===== config.mk =====
export PLATFORM = asap7
export DESIGN_NAME = hazard_scoreboard
export DESIGN_NICKNAME = d
export VERILOG_FILES = /design/src/rtl/hazard_scoreboard.sv
export SDC_FILE = /design/constraint.sdc
export NUM_CORES = 1
export LEC_CHECK = 0
export ABC_AREA = 1
export BUFFER_PORTS_ARGS = -buffer_cell BUFx2_ASAP7_75t_R
export CORE_MARGIN = 0.5
export CORE_UTILIZATION = 35
export CORNER = TC
export CTS_CLUSTER_DIAMETER = 15
export DETAILED_ROUTE_END_ITERATION = 16
export GPL_TIMING_DRIVEN = 0
export MAX_ROUTING_LAYER = M5
export PLACE_DENSITY = 0.53
export SLEW_MARGIN = 10
export SYNTH_ARGS = -nofsm -noshare
export SYNTH_HDL_FRONTEND = slang
export SYNTH_SLANG_ARGS = --single-unit

===== constraint.sdc =====
# times in ps, capacitances in fF
create_clock -name clk -period 666 [get_ports clk]
set_input_delay 33.3 -clock clk [delete_from_list [all_inputs] [get_ports clk]]
set_output_delay 33.3 -clock clk [all_outputs]
set_load 2 [all_outputs]

===== src/rtl/hazard_scoreboard.sv =====
// ============================================================================
// Module   : hazard_scoreboard
// Purpose  : Decode-stage register scoreboard and stall control for loads,
//            multiplies and the single iterative multiplier.
// Revision : 1.0 - initial release
// ============================================================================
`default_nettype none

module hazard_scoreboard #(
  parameter int REG_ADDR = 5,
  parameter int LD_LAT   = 2,
  parameter int MUL_LAT  = 5
) (
  input  logic                clk,
  input  logic                reset,
  input  logic                valid_in,
  input  logic [REG_ADDR-1:0] src1,
  input  logic [REG_ADDR-1:0] src2,
  input  logic                use_src1,
  input  logic                use_src2,
  input  logic [REG_ADDR-1:0] dest_reg,
  input  logic                regwrite,
  input  logic                is_load,
  input  logic                is_mult,
  input  logic                flush,
  output logic                stall,
  output logic                issue,
  output logic                mul_busy,
  output logic [15:0]         stall_cycles
);

  localparam int         c_NREG    = 1 << REG_ADDR;
  localparam logic [2:0] c_LD_LAT  = 3'(LD_LAT);
  localparam logic [2:0] c_MUL_LAT = 3'(MUL_LAT);

  logic [2:0]  w_cnt [c_NREG];
  logic [2:0]  r_mul_cnt;
  logic [15:0] r_stall_cycles;
  logic        w_active;
  logic [2:0]  w_lat_new;
  logic [2:0]  w_cnt_load;
  logic        w_raw;
  logic        w_waw;
  logic        w_struct;
  logic        w_stall;
  logic        w_issue;
  logic        w_track;

  assign w_active  = valid_in & ~flush;
  assign w_lat_new = is_load ? c_LD_LAT : (is_mult ? c_MUL_LAT : 3'd0);
  // Counts are kept as cycles still to wait as seen from the cycle after issue.
  assign w_cnt_load = w_lat_new - 3'd1;

  assign w_raw = w_active &
                 ((use_src1 & (src1 != '0) & (w_cnt[src1] != 3'd0)) |
                  (use_src2 & (src2 != '0) & (w_cnt[src2] != 3'd0)));
  assign w_waw = w_active & regwrite & (dest_reg != '0) &
                 (w_cnt[dest_reg] > w_lat_new);
  // The multiplier frees at the end of its last busy cycle, so a new one may start then.
  assign w_struct = w_active & is_mult & (r_mul_cnt > 3'd1);

  assign w_stall = w_raw | w_waw | w_struct;
  assign w_issue = w_active & ~w_stall;
  assign w_track = w_issue & regwrite & (dest_reg != '0) & (w_lat_new != 3'd0);

  assign stall        = w_stall;
  assign issue        = w_issue;
  assign mul_busy     = (r_mul_cnt != 3'd0);
  assign stall_cycles = r_stall_cycles;

  assign w_cnt[0] = 3'd0;

  genvar r;
  generate
    for (r = 1; r < c_NREG; r++) begin : g_reg
      logic [2:0] r_cnt;

      always_ff @(posedge clk or negedge reset) begin
        if (!reset) begin
          r_cnt <= 3'd0;
        end else if (w_track && (dest_reg == REG_ADDR'(r))) begin
          r_cnt <= w_cnt_load;
        end else if (r_cnt != 3'd0) begin
          r_cnt <= r_cnt - 3'd1;
        end
      end

      assign w_cnt[r] = r_cnt;
    end
  endgenerate

  always_ff @(posedge clk or negedge reset) begin
    if (!reset) begin
      r_mul_cnt <= 3'd0;
    end else if (w_issue && is_mult) begin
      r_mul_cnt <= c_MUL_LAT;
    end else if (r_mul_cnt != 3'd0) begin
      r_mul_cnt <= r_mul_cnt - 3'd1;
    end
  end

  always_ff @(posedge clk or negedge reset) begin
    if (!reset) begin
      r_stall_cycles <= 16'd0;
    end else if (w_stall && (r_stall_cycles != 16'hFFFF)) begin
      r_stall_cycles <= r_stall_cycles + 16'd1;
    end
  end

endmodule

`default_nettype wire


* Yosys cells after proc, flatten, opt, wreduce, memory -nomap -nowiden
Index checks and enable logic that the tools add are counted.
** Storage, ports and cells
- Bits in registers :: 112
- Input bits :: 24
- Output and inout port bits :: 19
** Cells by class
- Add/sub/neg operators :: 34
- $lt $le $gt $ge :: 5
- Eq/ne operators :: 32
- Mux-type cells :: 75
- Bitwise operators :: 23
- Reductions and logical operators :: 103
** Operators by type and width (count)
- two-way mux 3 bit :: 72
- nonzero test 3 bit :: 35
- subtractor 3 x 1 -> 3 bit (second input constant) :: 33
- equality test 5 bit (second input constant) :: 16
- nonzero test 2 bit :: 32
- binary-select mux 3 bit (select 5 bit) :: 3
- equality test 5 x 4 -> 1 bit (second input constant) :: 8
- logical AND 1 bit :: 33
- equality test 5 x 3 -> 1 bit (second input constant) :: 4
- >= comparator 6 bit (second input constant) :: 3
- inverter 5 -> 6 bit :: 3
- adder 16 x 1 -> 16 bit (second input constant) :: 1
- inequality test 16 bit (second input constant) :: 1
- AND 1 bit :: 15
- nonzero test 5 bit :: 3
- equality test 5 x 2 -> 1 bit (second input constant) :: 2
- equality test 5 x 1 -> 1 bit (second input constant) :: 1
- greater-than comparator 3 x 1 -> 1 bit (second input constant) :: 1
- greater-than comparator 3 bit :: 1
- OR 1 bit :: 3
- inverter 1 bit :: 2

* Longest topological paths before layout
Gate-level depths: netlist of the first run.
- Depth in word-level cells :: 17
- Gate-level depth with buffers :: 18
- Mapped depth without buffers :: 15

* Worst setup path after synthesis of the first run
OpenSTA, ideal clock, no wires.
- Kind :: reg-to-reg
- Start point :: reg r_stall_cycles[2], in the netlist stall_cycles[2]
- End point :: reg r_stall_cycles[3], in the netlist stall_cycles[3]
- Setup time :: 28.2 ps
- Arrival time :: 375.1 ps
- Required time :: 637.8 ps
- Setup slack :: 262.7 ps
- Stages on the path, launching flop included :: 17
- Path buffers :: 1
- Clock period less this slack :: 403.3 ps
- Path through :: DFFASRHQNx1 INVx2 NAND2x1 NOR2x1 NAND2x1 NOR2x1 NAND2x1 NOR2x1 AND3x1 NAND2x1 NOR2x1 NAND2x1 NOR2x1 NOR2x1 BUFx2 NAND2x1 OAI21x1
** On the way
- Word-level cells in the longest chain between the ends :: 2
- Elaborated cells on any way between the ends :: 3
- Classes of those cells :: add/sub: 1; eq/ne: 1; reduce/logical: 1
** RTL lines
- from (decl) :: line 38 : logic [15:0] r_stall_cycles;
- from (signal assigned) :: line 106 : r_stall_cycles <= r_stall_cycles + 16'd1;
- parallel branches: the longest is 2 deep, another holds adder 16 x 1 -> 16 bit
Parallel ways; which one is timed is not known.
A chain may end at the register's enable or synchronous reset.

* Worst setup path after layout of the first run
- Start point :: reg g_reg[26].r_cnt[1]
- End point :: out issue
** On the way
- Word-level cells in the longest chain between the ends :: 11
- Elaborated cells on any way between the ends :: 21
- Classes of those cells :: order compare: 1; mux: 9; bitwise: 9; reduce/logical: 2
** RTL lines
- from (decl) :: line 76 : logic [2:0] r_cnt;
- from (signal assigned) :: line 82 : r_cnt <= w_cnt_load;
- from (signal assigned) :: line 84 : r_cnt <= r_cnt - 3'd1;
- binary-select mux 3 bit (select 5 bit), on equally long branches :: line 55, 56
- two-way mux 3 bit, on equally long branches (2 in series) :: line 55, 56
- nonzero test 3 bit, on equally long branches :: line 55, 56
- AND 1 bit, on equally long branches :: line 55, 56
- OR 1 bit :: line 55 : ((use_src1 & (src1 != '0) & (w_cnt[src1] != 3'd0)) |
- AND 1 bit :: line 54 : assign w_raw = w_active &
- OR 1 bit (*) (2 in series) :: line 62 : assign w_stall = w_raw | w_waw | w_struct;
- inverter 1 bit (*) :: line 63 : assign w_issue = w_active & ~w_stall;
- AND 1 bit (*) :: line 63
- to (decl) :: line 27 : output logic issue,
Every way passes the cells marked *; elsewhere a longest branch is shown, timed or not. The select of a mux whose other input is x is not followed.

==> results.cfg, run 1 <==
[critical_path]
cp-end-kind = output pin
slowest_delay_ps = 86
crit_fanout = 5
cpMaxStageDelayCell = DFFASRHQNx1
r2r-start = stall_cycles[0]
rr_worst_depth = 16
start_kind = flip-flop
timing.rr.end = stall_cycles[9]
critPathTopFamily = simple AND/OR/NAND/NOR gates
cpMostUsedCell = NAND2x1
crit_type = flip-flop to output pin
critical_path_arrival_ps = 438
crit_chain = NAND2x1 -> NOR2x1 -> NOR2x1 -> OAI21x1 -> NAND2x1 -> AOI21x1 -> OAI21x1 -> NAND3x1 -> AOI21x1 -> NOR2x2 -> NAND2x1 -> INVx1 -> BUFx2
path_buf_inv = 2
crit_required_ps = 633
r2r_setup_slack_ps = 230

[final_layout]
syn_to_final_growth_pct = 11.2
layout_commonest_cell = INVx1
nets = 1309
final_cell_mix = 159 x INVx1, 129 x NOR2x1, 126 x OAI21x1
instances_no_fill = 1440
drive_above_1_share = 0.211
antenna_cells = 0

[floorplan]
die_area_um2 = 457
fp.dieW_um = 21.4
die_h_um = 21.4
io_pins = 43
num_rows = 75
core_um2 = 411
initial_utilization = 0.353

[yosys]
yosysSeqAreaShare = 0.292
synth-seq-cells = 112
yosys_warnings = 1
synth_area_um2 = 145
yosys.cell_types.count = 35
syn_inst = 1119
syn_avg_cell_area_um2 = 0.130

[clocking]
clock_latency_ps = 78
cts_sinks = 112
clkTransAtPathRegs_ps = 39
ctsResizeCount = 0
clock_tree.root_cell = BUFx4
clock_path_buffers = 2
htree_num_levels = 3
cts_buffers = 9
cts_tree = done

[global_routing]
grt_usage = 0.140
overflow = 0
grt_max_degree = 43
grt_pass1_wl_mm = 5.84
grt_pass1_vias = 9377

[sta]
period_needed_ps = 471
rsz0062_at_grt = false
fin_ws_ps = 195
skew_ps = 6.72
finalSetupTns_ps = 0
hold_ws_ps = 5.93
fin_crit_sh = 0.708
setup_viol = 0
worst_pin_slew_ps = 159
slew_headroom = 0.503
fmax_mhz = 2120
hold_violations = 0
maxSlewViolCount = 0

[placement]
port_buffers = 36
dp_slack_ps = 199
place_hpwl_mm = 2.96
place_congestion = 0.677
dp_cells = 1418

[detailed_routing]
antenna_left = 0
drcViolationCount = 0
dr.pass1.iters = 6
drt-vias-per-instance = 7.39
wl_mm = 3.97
dr_total_vias = 10600
drt_iter0_markers = 200
wl_per_cell_um = 2.76

[status]
run_status = completed

[power]
p_leak_nw = 122
ir_drop_mv = 1.23
power_density_nw_per_um2 = 3670
total_power_w = 0.000593

[job]
cap_viol_max_count = 0

[min_path]
hold_class = input port to async pin
-- power by group --
part           leakage, nW  internal [W]  switching [W]
clock                 2.34     0.0000345      0.0000870
combinational          103      0.000111       0.000164
sequential            16.5      0.000167      0.0000290
-- timing repair --
action | 4_1_cts | 5_1_grt
hold buffers | 6 | 0
endpoints found under the hold margin | 34 | 0
setup buffers | 0 | 0
-- metal layers --
layer,vias to the layer above,global-route usage,part of all wire,routed length (µm)
M1,3863,-,-,-
M2,6225,0.262,0.41,1640
M3,498,0.223,0.51,2020
M4,59,0.0213,0.063,249
M5,0,0.0181,0.014,57
M6,0,-,0,0
M7,-,-,0,0
-- flip-flops by register name, summed over array words and instances (netlist names) --
| name | count |
|---|---|
| r_mul_cnt | 3 |
| stall_cycles | 16 |
| g.r_cnt | 93 |
-- cells in the mapped netlist (all sizes together) --
cell type | number | area share
INV | 165 | 0.051
NAND2 | 156 | 0.11
NOR2 | 135 | 0.084
OAI21 | 126 | 0.10
DFFASRHQN | 112 | 0.29
NAND3 | 68 | 0.075
AOI21 | 58 | 0.047
BUF | 53 | 0.042
AND3 | 47 | 0.028
AOI22 | 46 | 0.046
OA21 | 36 | 0.025
AND2 | 30 | 0.018
XOR2 | 25 | 0.028
OR3 | 22 | 0.013
AO21 | 19 | 0.011
AOI211 | 10 | 0.012
NOR3 | 2 | 0.0031
OAI22 | 2 | 0.0020
XNOR2 | 2 | 0.0022
AND4 | 1 | 0.00070
AOI221 | 1 | 0.0014
OA211 | 1 | 0.00080
OA22 | 1 | 0.0010
TIEHI | 1 | 0.00030
-- worst min-delay path, stage by stage --
cell	delay (ps)
BUFx2	13
BUFx2	15
BUFx4	26
BUFx24	28
-- logic make-up after synthesis --
group | Yosys count | share of synthesized area
other | 1 | 0.000301
DFF | 112 | 0.292
buffers and inverters | 218 | 0.0926
AOI/OAI and AO/OA | 300 | 0.248
xor gates and xnor gates | 27 | 0.0298
and+or+nand+nor | 461 | 0.337
-- how the worst max path moves through the flow --
stage | from | to | slack, ps | cells past startpoint
6_report | g_reg[26].r_cnt[1] | issue | 195 | 13
5_1_grt | g_reg[26].r_cnt[1] | issue | 174 | 13
4_1_cts | g_reg[26].r_cnt[1] | issue | 189 | 13
3_5_place_dp | dest_reg[3] | g_reg[13].r_cnt[0] | 199 | 16
3_3_place_gp | dest_reg[0] | g_reg[29].r_cnt[0] | 199 | 18
2_1_floorplan | stall_cycles[2] | stall_cycles[3] | 263 | 16
-- final cells by class --
type | count | area (µm²)
Fill cell | 2192 | 250
Multi-Input combinational cell | 788 | 89.3
Clock inverter | 7 | 2.14
Timing Repair Buffer | 44 | 3.97
Buffer | 53 | 6.07
Sequential cell | 112 | 42.5
Tie cell | 112 | 4.90
Clock buffer | 9 | 0.919
Inverter | 165 | 7.38
Tap cell | 150 | 4.37
-- stage by stage --
step / util / area (µm²)
5_1_grt: 0.393 / 162
4_1_cts: 0.393 / 162
3_3_place_gp: 0.382 / 157
6_report: 0.393 / 162
2_1_floorplan: - / 150
3_5_place_dp: 0.384 / 158
Power figures use the tool's default switching activity.
==> run 2: changes to the inputs <==
==> constraint.sdc (replaced) <==
# times in ps, capacitances in fF
create_clock -name clk -period 489 [get_ports clk]
set_input_delay 24.45 -clock clk [delete_from_list [all_inputs] [get_ports clk]]
set_output_delay 24.45 -clock clk [all_outputs]
set_load 2 [all_outputs]
==> results.cfg, run 2 (synthesis results as in run 1) <==
[power]
p_sw_frac = 0.472
internal_power_w = 0.000426
power_frac_comb = 0.464
p_switching_w = 0.000380
ir_drop_mv = 1.68
power_frac_seq = 0.332
p_leak_nw = 122
power_density_nw_per_um2 = 4990
clkPwrFrac = 0.205

[floorplan]
core_um2 = 411
num_rows = 75
io_pins = 43
fp.dieW_um = 21.4
initial_utilization = 0.353
die_h_um = 21.4
die_area_um2 = 457

[sta]
hold_violations = 0
fin_crit_sh = 0.946
period_needed_ps = 463
skew_ps = 6.77
worst_pin_slew_ps = 158
rsz0062_at_grt = false
slew_headroom = 0.505
finalSetupTns_ps = 0
maxSlewViolCount = 0
fmax_mhz = 2160
setup_viol = 0

[detailed_routing]
wl_m3_mm = 2.02
m4_wirelength_um = 234
antenna_left = 0
dr_total_vias = 10600
top_layer = M5
drt_iter0_markers = 165
wl_m2_mm = 1.65
wl_per_cell_um = 2.75
drt-vias-per-instance = 7.36
wl_mm = 3.97
dr.pass1.iters = 4
drcViolationCount = 0

[critical_path]
rr_worst_depth = 16
crit_end = issue
cp-end-kind = output pin
crit_type = flip-flop to output pin
r2r-start = stall_cycles[0]
r2r_setup_slack_ps = 53
crit_fanout = 5
critical_path_arrival_ps = 438
start_kind = flip-flop
timing.rr.end = stall_cycles[9]
crit_path_start = g_reg[26].r_cnt[1]
crit_required_ps = 465

[final_layout]
nets = 1310
regMostFlops = g.r_cnt
drive_above_1_share = 0.211
antenna_cells = 0
largest_reg_flops = 93
layout_commonest_cell = INVx1
syn_to_final_growth_pct = 11.2
instances_no_fill = 1441
fin_util = 0.393
final_cell_mix = 159 x INVx1, 129 x NOR2x1, 126 x OAI21x1
fillCellCount = 2194

[global_routing]
grt_pass1_vias = 9382
grt_usage = 0.140
overflow = 0
grt_max_degree = 43
grt_pass1_wl_mm = 5.84

[clocking]
ctsResizeCount = 0
cts_sinks = 112
htree_num_levels = 3
cts_setup_buffers = 0
cts_buffers = 9
clock_tree.root_cell = BUFx4
cts_tree = done
clkTransAtPathRegs_ps = 39
clock_path_buffers = 2
clock_latency_ps = 78

[placement]
place_congestion = 0.677
dp_cells = 1418
port_buffers = 36
place_hpwl_mm = 2.96

[min_path]
hold_class = input port to flip-flop
min_path_cells = 4

[job]
cap_viol_max_count = 0

[status]
run_status = completed
-- run 2: cell count changes in the layout (fill, tap and decap cells not counted), sizes merged --
cell	previous run	this run
BUF	106	107
-- run 2: how the worst min path moves through the flow --
stage,from,to
6_report,is_mult,r_mul_cnt[0]
5_1_grt,is_mult,r_mul_cnt[0]
4_1_cts,is_mult,r_mul_cnt[0]
3_5_place_dp,reset,g_reg[11].r_cnt[2]
3_3_place_gp,stall_cycles[8],stall_cycles[8]
2_1_floorplan,reset,g_reg[10].r_cnt[0]
-- run 2: cell type report --
class | instances | area, µm² | area share
multi-input cells | 788 | 89.3 | 0.553
flip-flops and latches | 112 | 42.5 | 0.263
inverters | 165 | 7.38 | 0.0457
plain buffers | 53 | 6.07 | 0.0375
tie cells | 112 | 4.90 | 0.0303
well taps | 150 | 4.37 | 0.0271
repair buffers | 45 | 4.04 | 0.0250
clock inverters | 7 | 2.14 | 0.0133
clock buffers | 9 | 0.919 | 0.00568
-- run 2: what timing repair did --
action                                  CTS  global route
hold buffers                              7             0
endpoints found under the hold margin    34             0
endpoints found under the setup margin    0             0
-- run 2: metal layers --
metal	track usage	up-vias
M5	0.0181	0
M7	-	-
M6	-	0
M1	-	3865
M2	0.262	6253
M4	0.0213	60
M3	0.223	425
-- run 2: power by group through the flow --
stage | Sequential [W] | Clock [W] | Combinational, W
after floorplan | 0.000269 | 0 | 0.000306
after global placement | 0.000275 | 0 | 0.000368
after detailed placement | 0.000274 | 0 | 0.000373
after CTS | 0.000268 | 0.000169 | 0.000374
after global routing | 0.000270 | 0.000177 | 0.000393
final | 0.000267 | 0.000165 | 0.000374
-- run 2: worst max-delay path: stages (launching register included) --
cell and delay (ps):
DFFASRHQNx1 87, NAND2x1 43, NOR2x1 20, NOR2x1 15, OAI21x1 12, NAND2x1 19
AOI21x1 14, OAI21x1 15, NAND3x1 13, AOI21x1 31, NOR2x2 32, NAND2x1 17
INVx1 14, BUFx2 24
-- run 2: metrics by stage --
stage / setup WS [ps] / power (W) / hold slack [ps] / cell area [µm²]
2_1_floorplan: 85.7 / 0.000575 / 3.29 / 150
3_3_place_gp: 31.3 / 0.000643 / 56.2 / 157
3_5_place_dp: 31.0 / 0.000648 / 41.8 / 158
4_1_cts: 20.4 / 0.000811 / 4.00 / 162
5_1_grt: 6.03 / 0.000841 / 2.27 / 162
6_report: 26.3 / 0.000806 / 7.16 / 162
==> run 3: changes to the inputs <==
--- a/config.mk
+++ b/config.mk
@@ -5,7 +5,6 @@
 export SDC_FILE = /design/constraint.sdc
 export NUM_CORES = 1
 export LEC_CHECK = 0
-export ABC_AREA = 1
 export BUFFER_PORTS_ARGS = -buffer_cell BUFx2_ASAP7_75t_R
 export CORE_MARGIN = 0.5
 export CORE_UTILIZATION = 35
@@ -14,7 +13,7 @@
 export DETAILED_ROUTE_END_ITERATION = 16
 export GPL_TIMING_DRIVEN = 0
 export MAX_ROUTING_LAYER = M5
-export PLACE_DENSITY = 0.53
+export PLACE_DENSITY = 0.54
 export SLEW_MARGIN = 10
 export SYNTH_ARGS = -nofsm -noshare
 export SYNTH_HDL_FRONTEND = slang
==> results.cfg, run 3 <==
[sta]
finalSetupTns_ps = 0
worst_pin_slew_ps = 147
hold_violations = 0
fmax_mhz = 2110
maxSlewViolCount = 0
rsz0062_at_grt = false
fin_crit_sh = 0.970
period_needed_ps = 474
hold_ws_ps = 12.8
skew_ps = 7.01
setup_viol = 0
slew_headroom = 0.540

[detailed_routing]
drt_iter0_markers = 343
dr_total_vias = 10700
antenna_left = 0
dr.pass1.iters = 4
drcViolationCount = 0
wl_per_cell_um = 2.75
wl_mm = 3.69
drt-vias-per-instance = 7.95

[critical_path]
crit_chain = BUFx3 -> NAND2x1 -> OA211x2 -> OA21x2 -> OR4x1 -> OA211x2 -> OA31x2 -> NAND2x2 -> AND2x4 -> INVx6 -> BUFx12f -> NOR2x1 -> BUFx3
crit_required_ps = 465
crit_type = flip-flop to output pin
cp-end-kind = output pin
critical_path_arrival_ps = 450
slowest_delay_ps = 80
timing.rr.end = g_reg[18].r_cnt[0]
rr_worst_depth = 13
crit_fanout = 6
r2r_setup_slack_ps = 21
cpMaxStageDelayCell = DFFASRHQNx1
r2r-start = g_reg[6].r_cnt[0]
start_kind = flip-flop

[floorplan]
fp.dieW_um = 19.8
io_pins = 43
initial_utilization = 0.354
num_rows = 69
core_um2 = 348
die_area_um2 = 391
die_h_um = 19.8

[yosys]
synthTopCellsByCount = 148 x INVx1, 112 x DFFASRHQNx1, 86 x OA21x2
yosysSeqAreaShare = 0.344
syn_inst = 1008
syn_avg_cell_area_um2 = 0.122
synth_area_um2 = 123
synthArstFlopShare = 1.00
netlist.top_cell.by_area = DFFASRHQNx1
yosys_warnings = 1
synth-seq-cells = 112
synth_top_area_frac = 0.344
ys.flop_type = DFFASRHQNx1
ys_top_cells_by_area = DFFASRHQNx1 34%, OA21x2 7.1%, AO21x1 6.0%
yosys.cell_types.count = 39
yosysMostFrequentCell = INVx1

[status]
run_status = completed

[clocking]
htree_num_levels = 3
clock_path_buffers = 2
cts_tree = done
cts_sinks = 112
cts_buffers = 9
clkTransAtPathRegs_ps = 35
clock_latency_ps = 76
clock_tree.root_cell = BUFx4

[global_routing]
grt_usage = 0.149
grt_max_degree = 49
grt_pass1_wl_mm = 5.37
overflow = 0
grt_pass1_vias = 9137

[power]
ir_drop_mv = 1.49
p_sw_frac = 0.427
power_frac_seq = 0.365
p_switching_w = 0.000247
power_frac_comb = 0.378
p_leak_nw = 118
power_density_nw_per_um2 = 4100
clkPwrFrac = 0.257
internal_power_w = 0.000331

[min_path]
hold_start = flush
min_to = r_mul_cnt[0]
hold_class = input port to flip-flop
min_path_cells = 5

[final_layout]
final_cell_mix = 148 x INVx1, 112 x DFFASRHQNx1, 112 x TIEHIx1
layout_commonest_cell = INVx1
largest_reg_flops = 93
regMostFlops = g.r_cnt
nets = 1225
drive_above_1_share = 0.301
fillCellCount = 1890
antenna_cells = 0
final-seq-area_um2 = 42.5
multi_input_comb_area_um2 = 69.0
syn_to_final_growth_pct = 14.5

[placement]
port_buffers = 36
place_hpwl_mm = 2.74
place_congestion = 0.713

[job]
cap_viol_max_count = 0
[run 3: cell count changes in the layout (fill, tap and decap cells not counted), moves of 57 or more]
cell and delta:
OR4x1 +63, OAI21x1 -90, AO21x1 +66, OA211x2 +57, NAND3x1 -67, NOR2x1 -79
[run 3: metal layers]
metal / routed length [µm] / track usage / vias to the layer above / part of all wire
M1: - / - / 3829 / -
M2: 1500 / 0.284 / 6131 / 0.41
M3: 1770 / 0.227 / 665 / 0.48
M4: 372 / 0.0288 / 62 / 0.10
M5: 49 / 0.0190 / 0 / 0.013
M6: 0 / - / 0 / 0
M7: 0 / - / - / 0
[run 3: worst max path at each step]
stage	to	cells past startpoint	slack [ps]	start
detailed placement	issue	15	14	dest_reg[0]
floorplan	stall_cycles[3]	12	81	g_reg[14].r_cnt[1]
CTS	issue	13	5	g_reg[6].r_cnt[0]
global placement	issue	15	13	src2[0]
finish	issue	13	15	g_reg[6].r_cnt[0]
global route	issue	13	1	g_reg[6].r_cnt[0]
[run 3: cell type report]
type                            instances  area share
Timing Repair Buffer                   72      0.0448
Inverter                              150      0.0471
Tap cell                              138      0.0285
Tie cell                              112      0.0347
Sequential cell                       112       0.301
Clock buffer                           10     0.00702
Multi-Input combinational cell        680       0.489
Buffer                                 64      0.0372
Clock inverter                          6      0.0108
[run 3: power groups by stage]
stage,clock network [W],logic (W),registers [W]
2_1_floorplan,0,0.000151,0.000216
3_3_place_gp,0,0.000199,0.000219
3_5_place_dp,0,0.000202,0.000219
4_1_cts,0.000152,0.000215,0.000211
5_1_grt,0.000161,0.000228,0.000213
6_report,0.000149,0.000219,0.000211
[run 3: timing repair]
| item | in CTS | in global routing |
|---|---|---|
| hold buffers | 9 | 0 |
| gates resized for setup | 5 | 3 |
| setup buffers | 19 | 6 |
| setup endpoints to repair | 2 | 1 |
| gates cloned | 0 | 0 |
| hold endpoints to repair | 33 | 0 |
| pin swaps | 2 | 2 |
[run 3: cells by family (layout without fill, tap and decap cells)]
family          count (synthesis)  in the layout  share of synthesized area
simple gates                  362            362                      0.271
buf+inv                       215            302                     0.0959
xor+xnor                       10             10                     0.0130
compound gates                308            308                      0.275
flops                         112            112                      0.344
other cells                     1            112                   0.000355
[run 3: worst max-delay path: cells and delay by family (launching register included)]
| kind | cells | cell delay [ps] |
|---|---|---|
| AOI/OAI and AO/OA | 4 | 125 |
| buffers and inverters | 4 | 73 |
| and+or+nand+nor | 5 | 93 |
| DFF | 1 | 80 |
[run 3: per-stage QoR]
| step | area [µm²] | instances | util | power [W] | setup WS, ps |
|---|---|---|---|---|---|
| global placement | 135 | 1293 | 0.387 | 0.000419 | 13.2 |
| detailed placement | 136 | 1295 | 0.389 | 0.000421 | 13.6 |
| floorplan | 128 | 1119 | - | 0.000366 | 80.7 |
| CTS | 141 | 1338 | 0.404 | 0.000578 | 5.18 |
| global route | 141 | 1344 | 0.405 | 0.000601 | 1.32 |
| finish | 141 | 1344 | 0.405 | 0.000579 | 14.8 |
